File: src/rtl/vram_arbiter_if.sv
// Bus bundle between the VRAM arbiter, its two requesters and the RAM.
// The master side is the requesters plus RAM; the slave side is the arbiter.
interface vram_arbiter_if #(
    parameter int AW = 14,
    parameter int DW = 16
);
    logic          vid_req;
    logic [AW-1:0] vid_addr;
    logic          vid_ack;
    logic          vid_rvalid;
    logic [DW-1:0] vid_rdata;

    logic          cpu_req;
    logic          cpu_we;
    logic [1:0]    cpu_be;
    logic [AW-1:0] cpu_addr;
    logic [DW-1:0] cpu_wdata;
    logic          cpu_ack;
    logic [DW-1:0] cpu_rdata;

    logic [AW-1:0] ram_addr;
    logic          ram_we;
    logic [1:0]    ram_be;
    logic [DW-1:0] ram_wdata;
    logic [DW-1:0] ram_rdata;

    modport master (
        output vid_req, vid_addr,
        input  vid_ack, vid_rvalid, vid_rdata,
        output cpu_req, cpu_we, cpu_be, cpu_addr, cpu_wdata,
        input  cpu_ack, cpu_rdata,
        input  ram_addr, ram_we, ram_be, ram_wdata,
        output ram_rdata
    );

    modport slave (
        input  vid_req, vid_addr,
        output vid_ack, vid_rvalid, vid_rdata,
        input  cpu_req, cpu_we, cpu_be, cpu_addr, cpu_wdata,
        output cpu_ack, cpu_rdata,
        output ram_addr, ram_we, ram_be, ram_wdata,
        input  ram_rdata
    );
endinterface

File: src/rtl/vram_arbiter.sv
// Video RAM arbiter: pipelined video reads with priority, CPU handshake
// accesses, and a starvation limiter that forces a CPU slot.
module vram_arbiter #(
    parameter int AW           = 14,
    parameter int DW           = 16,
    parameter int STARVE_LIMIT = 4
) (
    input logic           clk,
    input logic           reset,
    vram_arbiter_if.slave bus
);
    typedef enum logic [1:0] {
        IDLE,
        ISSUE,
        DATA,
        ACK
    } state_t;

    localparam logic [3:0] LIM = 4'(STARVE_LIMIT);

    state_t        state;
    logic [3:0]    starve;
    logic          rd_pipe;
    logic          rvalid_q;
    logic          cpu_rd;
    logic          ack_q;
    logic [DW-1:0] rdata_q;
    logic [AW-1:0] addr_q;
    logic          we_q;
    logic [1:0]    be_q;
    logic [DW-1:0] wdata_q;

    logic cpu_pend;
    logic cpu_sel;
    logic cpu_win;
    logic vid_win;

    assign cpu_pend = bus.cpu_req & (state == IDLE);
    assign cpu_sel  = cpu_pend & (~bus.vid_req | (starve == LIM));

    always_comb begin
        cpu_win = 1'b0;
        vid_win = 1'b0;
        unique case (1'b1)
            cpu_sel:                 cpu_win = 1'b1;
            bus.vid_req & ~cpu_sel:  vid_win = 1'b1;
            default: ;
        endcase
    end

    assign bus.vid_ack    = vid_win;
    assign bus.vid_rvalid = rvalid_q;
    assign bus.vid_rdata  = rvalid_q ? bus.ram_rdata : '0;
    assign bus.cpu_ack    = ack_q;
    assign bus.cpu_rdata  = rdata_q;
    assign bus.ram_addr   = addr_q;
    assign bus.ram_we     = we_q;
    assign bus.ram_be     = be_q;
    assign bus.ram_wdata  = wdata_q;

    always_ff @(posedge clk) begin
        if (reset) begin
            state    <= IDLE;
            starve   <= '0;
            rd_pipe  <= 1'b0;
            rvalid_q <= 1'b0;
            cpu_rd   <= 1'b0;
            ack_q    <= 1'b0;
            rdata_q  <= '0;
            addr_q   <= '0;
            we_q     <= 1'b0;
            be_q     <= '0;
            wdata_q  <= '0;
        end else begin
            we_q     <= 1'b0;
            rd_pipe  <= vid_win;
            rvalid_q <= rd_pipe;

            // Video issues only move the address; be/wdata keep the last CPU values
            if (cpu_win) begin
                addr_q  <= bus.cpu_addr;
                we_q    <= bus.cpu_we;
                be_q    <= bus.cpu_be;
                wdata_q <= bus.cpu_wdata;
                cpu_rd  <= ~bus.cpu_we;
            end else if (vid_win) begin
                addr_q <= bus.vid_addr;
            end

            if (vid_win && cpu_pend) begin
                starve <= (starve == LIM) ? starve : starve + 4'd1;
            end else begin
                starve <= '0;
            end

            unique case (state)
                IDLE: begin
                    if (cpu_win) state <= ISSUE;
                end
                ISSUE: state <= DATA;
                DATA: begin
                    if (cpu_rd) rdata_q <= bus.ram_rdata;
                    ack_q <= 1'b1;
                    state <= ACK;
                end
                ACK: begin
                    if (!bus.cpu_req) begin
                        ack_q <= 1'b0;
                        state <= IDLE;
                    end
                end
                default: state <= IDLE;
            endcase
        end
    end
endmodule

File: src/flat_wrapper.sv
// flat-port wrapper written by rule: the top's interface ports become plain ports
module vram_arbiter_flat 
#(
    parameter int AW           = 14,
    parameter int DW           = 16,
    parameter int STARVE_LIMIT = 4
)
  (clk, reset, bus_vid_req, bus_vid_addr, bus_vid_ack, bus_vid_rvalid, bus_vid_rdata, bus_cpu_req, bus_cpu_we, bus_cpu_be, bus_cpu_addr, bus_cpu_wdata, bus_cpu_ack, bus_cpu_rdata, bus_ram_addr, bus_ram_we, bus_ram_be, bus_ram_wdata, bus_ram_rdata);
  vram_arbiter_if #(.AW(AW), .DW(DW)) bus_i ();
  input logic clk;
  input logic reset;
  input wire logic [$bits(bus_i.vid_req)-1:0] bus_vid_req;
  input wire logic [$bits(bus_i.vid_addr)-1:0] bus_vid_addr;
  output wire logic [$bits(bus_i.vid_ack)-1:0] bus_vid_ack;
  output wire logic [$bits(bus_i.vid_rvalid)-1:0] bus_vid_rvalid;
  output wire logic [$bits(bus_i.vid_rdata)-1:0] bus_vid_rdata;
  input wire logic [$bits(bus_i.cpu_req)-1:0] bus_cpu_req;
  input wire logic [$bits(bus_i.cpu_we)-1:0] bus_cpu_we;
  input wire logic [$bits(bus_i.cpu_be)-1:0] bus_cpu_be;
  input wire logic [$bits(bus_i.cpu_addr)-1:0] bus_cpu_addr;
  input wire logic [$bits(bus_i.cpu_wdata)-1:0] bus_cpu_wdata;
  output wire logic [$bits(bus_i.cpu_ack)-1:0] bus_cpu_ack;
  output wire logic [$bits(bus_i.cpu_rdata)-1:0] bus_cpu_rdata;
  output wire logic [$bits(bus_i.ram_addr)-1:0] bus_ram_addr;
  output wire logic [$bits(bus_i.ram_we)-1:0] bus_ram_we;
  output wire logic [$bits(bus_i.ram_be)-1:0] bus_ram_be;
  output wire logic [$bits(bus_i.ram_wdata)-1:0] bus_ram_wdata;
  input wire logic [$bits(bus_i.ram_rdata)-1:0] bus_ram_rdata;
  assign bus_i.vid_req = bus_vid_req;
  assign bus_i.vid_addr = bus_vid_addr;
  assign bus_vid_ack = bus_i.vid_ack;
  assign bus_vid_rvalid = bus_i.vid_rvalid;
  assign bus_vid_rdata = bus_i.vid_rdata;
  assign bus_i.cpu_req = bus_cpu_req;
  assign bus_i.cpu_we = bus_cpu_we;
  assign bus_i.cpu_be = bus_cpu_be;
  assign bus_i.cpu_addr = bus_cpu_addr;
  assign bus_i.cpu_wdata = bus_cpu_wdata;
  assign bus_cpu_ack = bus_i.cpu_ack;
  assign bus_cpu_rdata = bus_i.cpu_rdata;
  assign bus_ram_addr = bus_i.ram_addr;
  assign bus_ram_we = bus_i.ram_we;
  assign bus_ram_be = bus_i.ram_be;
  assign bus_ram_wdata = bus_i.ram_wdata;
  assign bus_i.ram_rdata = bus_ram_rdata;
  vram_arbiter #(.AW(AW), .DW(DW), .STARVE_LIMIT(STARVE_LIMIT)) u_core (.clk(clk), .reset(reset), .bus(bus_i));
endmodule
File: config.mk
export PLATFORM = asap7
export DESIGN_NAME = vram_arbiter_flat
export DESIGN_NICKNAME = d
export VERILOG_FILES = /design/src/rtl/vram_arbiter_if.sv /design/src/rtl/vram_arbiter.sv /design/src/flat_wrapper.sv
export SDC_FILE = /design/constraint.sdc
export NUM_CORES = 1
export LEC_CHECK = 0
export CAP_MARGIN = 0
export CORE_ASPECT_RATIO = 0.6
export CORE_UTILIZATION = 35
export CORNER = BC
export DETAILED_ROUTE_END_ITERATION = 10
export DONT_BUFFER_PORTS = 1
export GPL_TIMING_DRIVEN = 0
export REMOVE_ABC_BUFFERS = 1
export SYNTH_ARGS = -nofsm -noshare
export SYNTH_HDL_FRONTEND = slang
export SYNTH_SLANG_ARGS = --single-unit
File: constraint.sdc
# times in ps, capacitances in fF
create_clock -name clk -period 246 [get_ports clk]
set_clock_uncertainty 15 [all_clocks]
set_input_delay 36.9 -clock clk [delete_from_list [all_inputs] [get_ports clk]]
set_output_delay 36.9 -clock clk [all_outputs]
set_load 0.5 [all_outputs]
=== Word level (Yosys, flattened, before mapping) ===
Cells that the tools add are included.

* Flip-flop bits (word level): 59
* Input port bits: 67
* Output and inout bits: 68

* Equality and inequality tests: 6
* Bitwise gates (word level): 9
* $add $sub $neg: 1
* Reduce and logical (&&, ||, !) cells: 9
* Muxes and demuxes: 10

{| class="wikitable"
|+ Operators by type and width
! kind !! count
|-
| $mux W14 || 2
|-
| $mux W16 || 1
|-
| $pmux W2 S4 || 1
|-
| $reduce_and A2 Y1 || 3
|-
| $not A1 Y1 || 5
|-
| $add A4 B1 Y4 const B || 1
|-
| $eq A2 B2 Y1 const B || 2
|-
| $eq A4 B3 Y1 const B || 1
|-
| $mux W2 || 2
|-
| $reduce_bool A2 Y1 || 2
|-
| $reduce_or A2 Y1 || 2
|-
| $and A1 B1 Y1 || 3
|-
| $mux W1 || 3
|-
| $eq A2 B1 Y1 const B || 1
|-
| $logic_not A2 Y1 || 1
|-
| $ne A2 B1 Y1 const B || 1
|-
| $ne A2 B2 Y1 const B || 1
|-
| $pmux W1 S2 || 1
|-
| $logic_and A1 B1 Y1 || 1
|-
| $or A1 B1 Y1 || 1
|}

=== Logic depth before layout (Yosys ltp) ===
* Depth in word-level cells: 9
* Mapped depth: 6
* Depth with buffers taken out: 4

=== Worst setup path after synthesis ===
No wires, ideal clock.

* Kind: register to output
* From: register u_core.starve[0]
* To: output bus_vid_ack
* Cell stages (with the launch flop): 7
* Buffers on the path: 2
* Slack: 53.7 ps
* Arrival time: 140.4 ps
* Cells stage by stage: DFFHQNx1 -> AND2x4 -> AO31x2 -> AO21x1 -> BUFx6f -> BUFx6f -> INVx1

* Longest elaborated chain between the ends: 6

{| class="wikitable"
|+ Ends and longest elaborated chain
! element !! line !! source
|-
| from (decl) || vram_arbiter.sv:22 || <nowiki>logic [3:0] starve;</nowiki>
|-
| from (signal assigned) || vram_arbiter.sv:91 || <nowiki>starve <= (starve == LIM) ? starve : starve + 4'd1;</nowiki>
|-
| $eq A4 B3 Y1 || vram_arbiter.sv:39 || <nowiki>assign cpu_sel = cpu_pend & (~bus.vid_req | (starve == LIM));</nowiki>
|-
| $or A1 B1 Y1 || vram_arbiter.sv:39 ||
|-
| $and A1 B1 Y1 || vram_arbiter.sv:39 ||
|-
| $not A1 Y1 || vram_arbiter.sv:46 || <nowiki>bus.vid_req & ~cpu_sel: vid_win = 1'b1;</nowiki>
|-
| $and A1 B1 Y1 || vram_arbiter.sv:46 ||
|-
| $mux W1 || vram_arbiter.sv:44 || <nowiki>unique case (1'b1)</nowiki>
|-
| to (decl) || flat_wrapper.sv:14 || <nowiki>output wire logic [$bits(bus_i.vid_ack)-1:0] bus_vid_ack;</nowiki>
|}

Every way passes these cells.

=== Worst setup path after layout ===
Ends and elaborated chain as after synthesis.

==> summary.md <==
| Metric | Value |
|---|---|
| Outcome | complete, but fails checks |
| Failing checks | negative setup slack |
| Die ar. | 155 sq um |
| Crit path max-delay cell type | DFFHQNx2 |
| Flop pwr share | 48.1% |
| Final Worst Setup Slack | -1.31 ps |
| WHS | 5.48 ps |
| Cell Int Power | 0.000623 W |
| RSZ-0062 raised after global routing | yes |
| Clk root buf | BUFx4 |
| Total power | 0.000843 W |
| Pre-antenna DRT Iters | 4 |
| Reg-to-reg endpoint | u_core.bus.ram_be[0] |
| Initial Util | 36.1% |
| Switching share of total power | 26.1% |
| CTS tree | done |
| R2R depth | 4 |
| Fill count | 452 |
| Worst-Margin Slew | 161 ps |
| NetSw | 0.000220 W |
| Pleak | 28.2 nW |
| Most Crowded Layer GR | M2 |
| HPWL after DPL | 557 um |
| Reg2reg start | u_core.starve[0] |
| Pin count of the biggest net entering global routing | 38 |
| PD cells | 17000 nW/um^2 |
| Routed Antenna Nets | 0 |
| Share of post-route cells with drive strength above 1 | 56.6% |
| Crit path launch | u_core.starve[0] |
| Routed vias/inst | 6.48 |
| Slew Viols, Final | 0 |
| Total grt overflow | 0 |
| CP peak stage delay | 51 ps |
| GR Layer Usage M4 | 5.41% |
| Final net count | 470 |
| Combinational Power Share | 17.7% |
| CTS max path bufs | 2 |
| Fin. Hold Viols | 0 |
| Worst R2R Setup Slack | 2 ps |
| Area post-placement | 37.9 sq um |
| IO Count | 135 |
| Peak supply drop | 3040 uV |
| Clock share of power | 34.2% |
| Startpoint types | flip-flop |
| Initial DRC count | 31 |
| Die width | 15.4 um |
| Path type of the worst min-delay path | in -> reg |
| Vias | 3018 |
| M2 global-route usage | 14.3% |
| Crit path arrival time | 195 ps |
| Row count | 29 |
| GR Util M3 | 13.4% |
| CP cell instances | AND2x4 -> AO31x2 -> AO21x2 -> INVx2 |
| Setup crit end kind | primary output |
| Max Cap Viol | 0 |
| DIE HEIGHT | 10.1 um |
| Total Routing Usage GR | 7.23% |
| Vias in the first global route | 2905 |
| DR WL/cell | 2.04 um |
| # setup viols final | 1 |
| Mapped Cells | 277 |
| Insertion delay to the later sink of the worst-skew pair | 47 ps |
| Htree depth | 3 |
| Max Fanout on Critical Path | 24 |
| Synth warn | 1 |
| Slew HR | 49.7% |
| Maximum clock frequency | 4.04 GHz |
| Post-layout minimum cycle time | 247 ps |
| Synth Area per Inst | 0.137 sq um |
| Setup crit end | bus_vid_ack |
| Area of the core | 105 sq um |
| DRC | 0 |
| Total CTS buffers | 9 |
| Area grow syn2layout | 31.2% |
| Placer congestion estimate | 0.538 |
| Period utilization | 101% |
| FF+latch area | 17.2 sq um |
| Req. time, crit path | 194 ps |
| FF+latch count, synth | 59 |
| Clock sink count | 59 |
| Port bufs | 0 |
| Mapped Area | 37.9 sq um |
| Library cells used by synthesis | 25 |
| Register area share after synthesis | 45.5% |
| CP Class | reg -> out |
| Antenna cells | 0 |
| First-pass GRT wire length | 1400 um |
| Clock slew at reported path FFs | 16 ps |
| Final wirelength | 950 um |
| Area of the multi-input gates | 16.7 sq um |
| Fin area | 49.7 sq um |
[cell usage in the layout, fill, tap and decap left out, types with 2 or more instances in the layout]
cell type / netlist / layout
OA221x2: 14 / 14
BUFx4: 0 / 9
INVx3: 0 / 3
DFFHQNx1: 59 / 58
NOR2x1: 5 / 5
OA21x2: 2 / 2
BUFx2: 13 / 131
INVx1: 57 / 56
BUFx3: 3 / 3
AO21x1: 20 / 19
XOR2x2: 2 / 2
BUFx4f: 1 / 3
OA211x2: 34 / 34
NAND2x1: 18 / 17
AND3x1: 3 / 3
AND2x2: 19 / 19
AOI21x1: 15 / 15
[registers in the layout, summed over array words and instances, names as in the netlist]
register               cells
u_core.bus.vid_rvalid      1
u_core.rd_pipe             1
u_core.bus.ram_be          2
u_core.bus.ram_addr       14
u_core.bus.ram_we          1
u_core.starve              4
u_core.state               2
u_core.bus.ram_wdata      16
u_core.cpu_rd              1
u_core.bus.cpu_rdata      16
u_core.bus.cpu_ack         1
[power groups by stage]
stage / registers (W) / clock network [W] / logic [W]
2_1_floorplan: 0.000416 / 0 / 0.0000851
3_3_place_gp: 0.000417 / 0 / 0.0000954
3_5_place_dp: 0.000417 / 0 / 0.0000961
4_1_cts: 0.000405 / 0.000294 / 0.000136
5_1_grt: 0.000406 / 0.000306 / 0.000156
6_report: 0.000406 / 0.000288 / 0.000150
[metrics by stage]
step                instances  utilization (%)  setup TNS [ps]  setup slack (ps)
detailed placement        316             36.2           -1389             -47.4
finish                    466             47.4           -1.31             -1.31
global route              466             47.4           -22.3             -8.74
global placement          316             36.2           -1357             -47.0
floorplan                 258                -            -156             -4.93
CTS                       433             44.9           -27.0             -27.0
[Yosys cell counts, drive strengths merged]
| cell type | count | area, sq um |
|---|---|---|
| AND2 | 20 | 1.81 |
| AND3 | 4 | 0.365 |
| AND4 | 1 | 0.102 |
| AO21 | 20 | 1.75 |
| AO31 | 1 | 0.233 |
| AOI21 | 15 | 1.75 |
| AOI211 | 1 | 0.175 |
| BUF | 19 | 1.62 |
| DFFHQN | 59 | 17.2 |
| INV | 57 | 2.49 |
| NAND2 | 18 | 1.57 |
| NOR2 | 6 | 0.583 |
| OA21 | 2 | 0.204 |
| OA211 | 34 | 3.97 |
| OA22 | 1 | 0.146 |
| OA221 | 14 | 3.27 |
| OAI21 | 1 | 0.117 |
| OR3 | 2 | 0.175 |
| XOR2 | 2 | 0.321 |
[metal layers]
layer	routed length (um)	share of wire, %
M7	0	0
M6	0	0
M4	135	14
M5	61	6.4
M3	401	42
M2	352	37
[worst min path at each step]
stage	cells past startpoint	endpoint	startpoint
finish	3	u_core.bus.cpu_rdata[2]	bus_ram_rdata[2]
floorplan	1	u_core.bus.vid_rvalid	reset
global placement	1	u_core.bus.vid_rvalid	u_core.rd_pipe
detailed placement	1	u_core.bus.vid_rvalid	u_core.rd_pipe
CTS	2	u_core.bus.ram_addr[10]	bus_vid_addr[10]
global route	3	u_core.bus.cpu_rdata[4]	bus_ram_rdata[4]
[critical path, delay by kind of cell, from the launching register on]
kind,cells,cell delay (ps)
AO/OA/AOI/OAI,2,71
buffers and inverters,1,7
flip-flops,1,51
AND/OR/NAND/NOR,1,19
[cell type report]
type                            count  share of cell area, %
Timing Repair Buffer              134                   19.8
Inverter                           57                   5.05
Clock inverter                      3                  0.440
Tap cell                           58                   3.40
Multi-Input combinational cell    142                   33.7
Clock buffer                       13                   3.02
Sequential cell                    59                   34.7
[what timing repair did]
action	CTS	global route
hold buffers	101	30
pin swaps	1	5
endpoints found under the setup margin	34	26
gates resized for setup	4	2
setup buffers	0	3
hold endpoints to repair	55	16
[cells by family after synthesis]
group | share of synthesized area [%]
compound gates | 30.7
xor+xnor | 0.847
buf+inv | 10.9
flops | 45.5
simple gates | 12.2
Note: power is estimated with default switching activity, not from simulation.
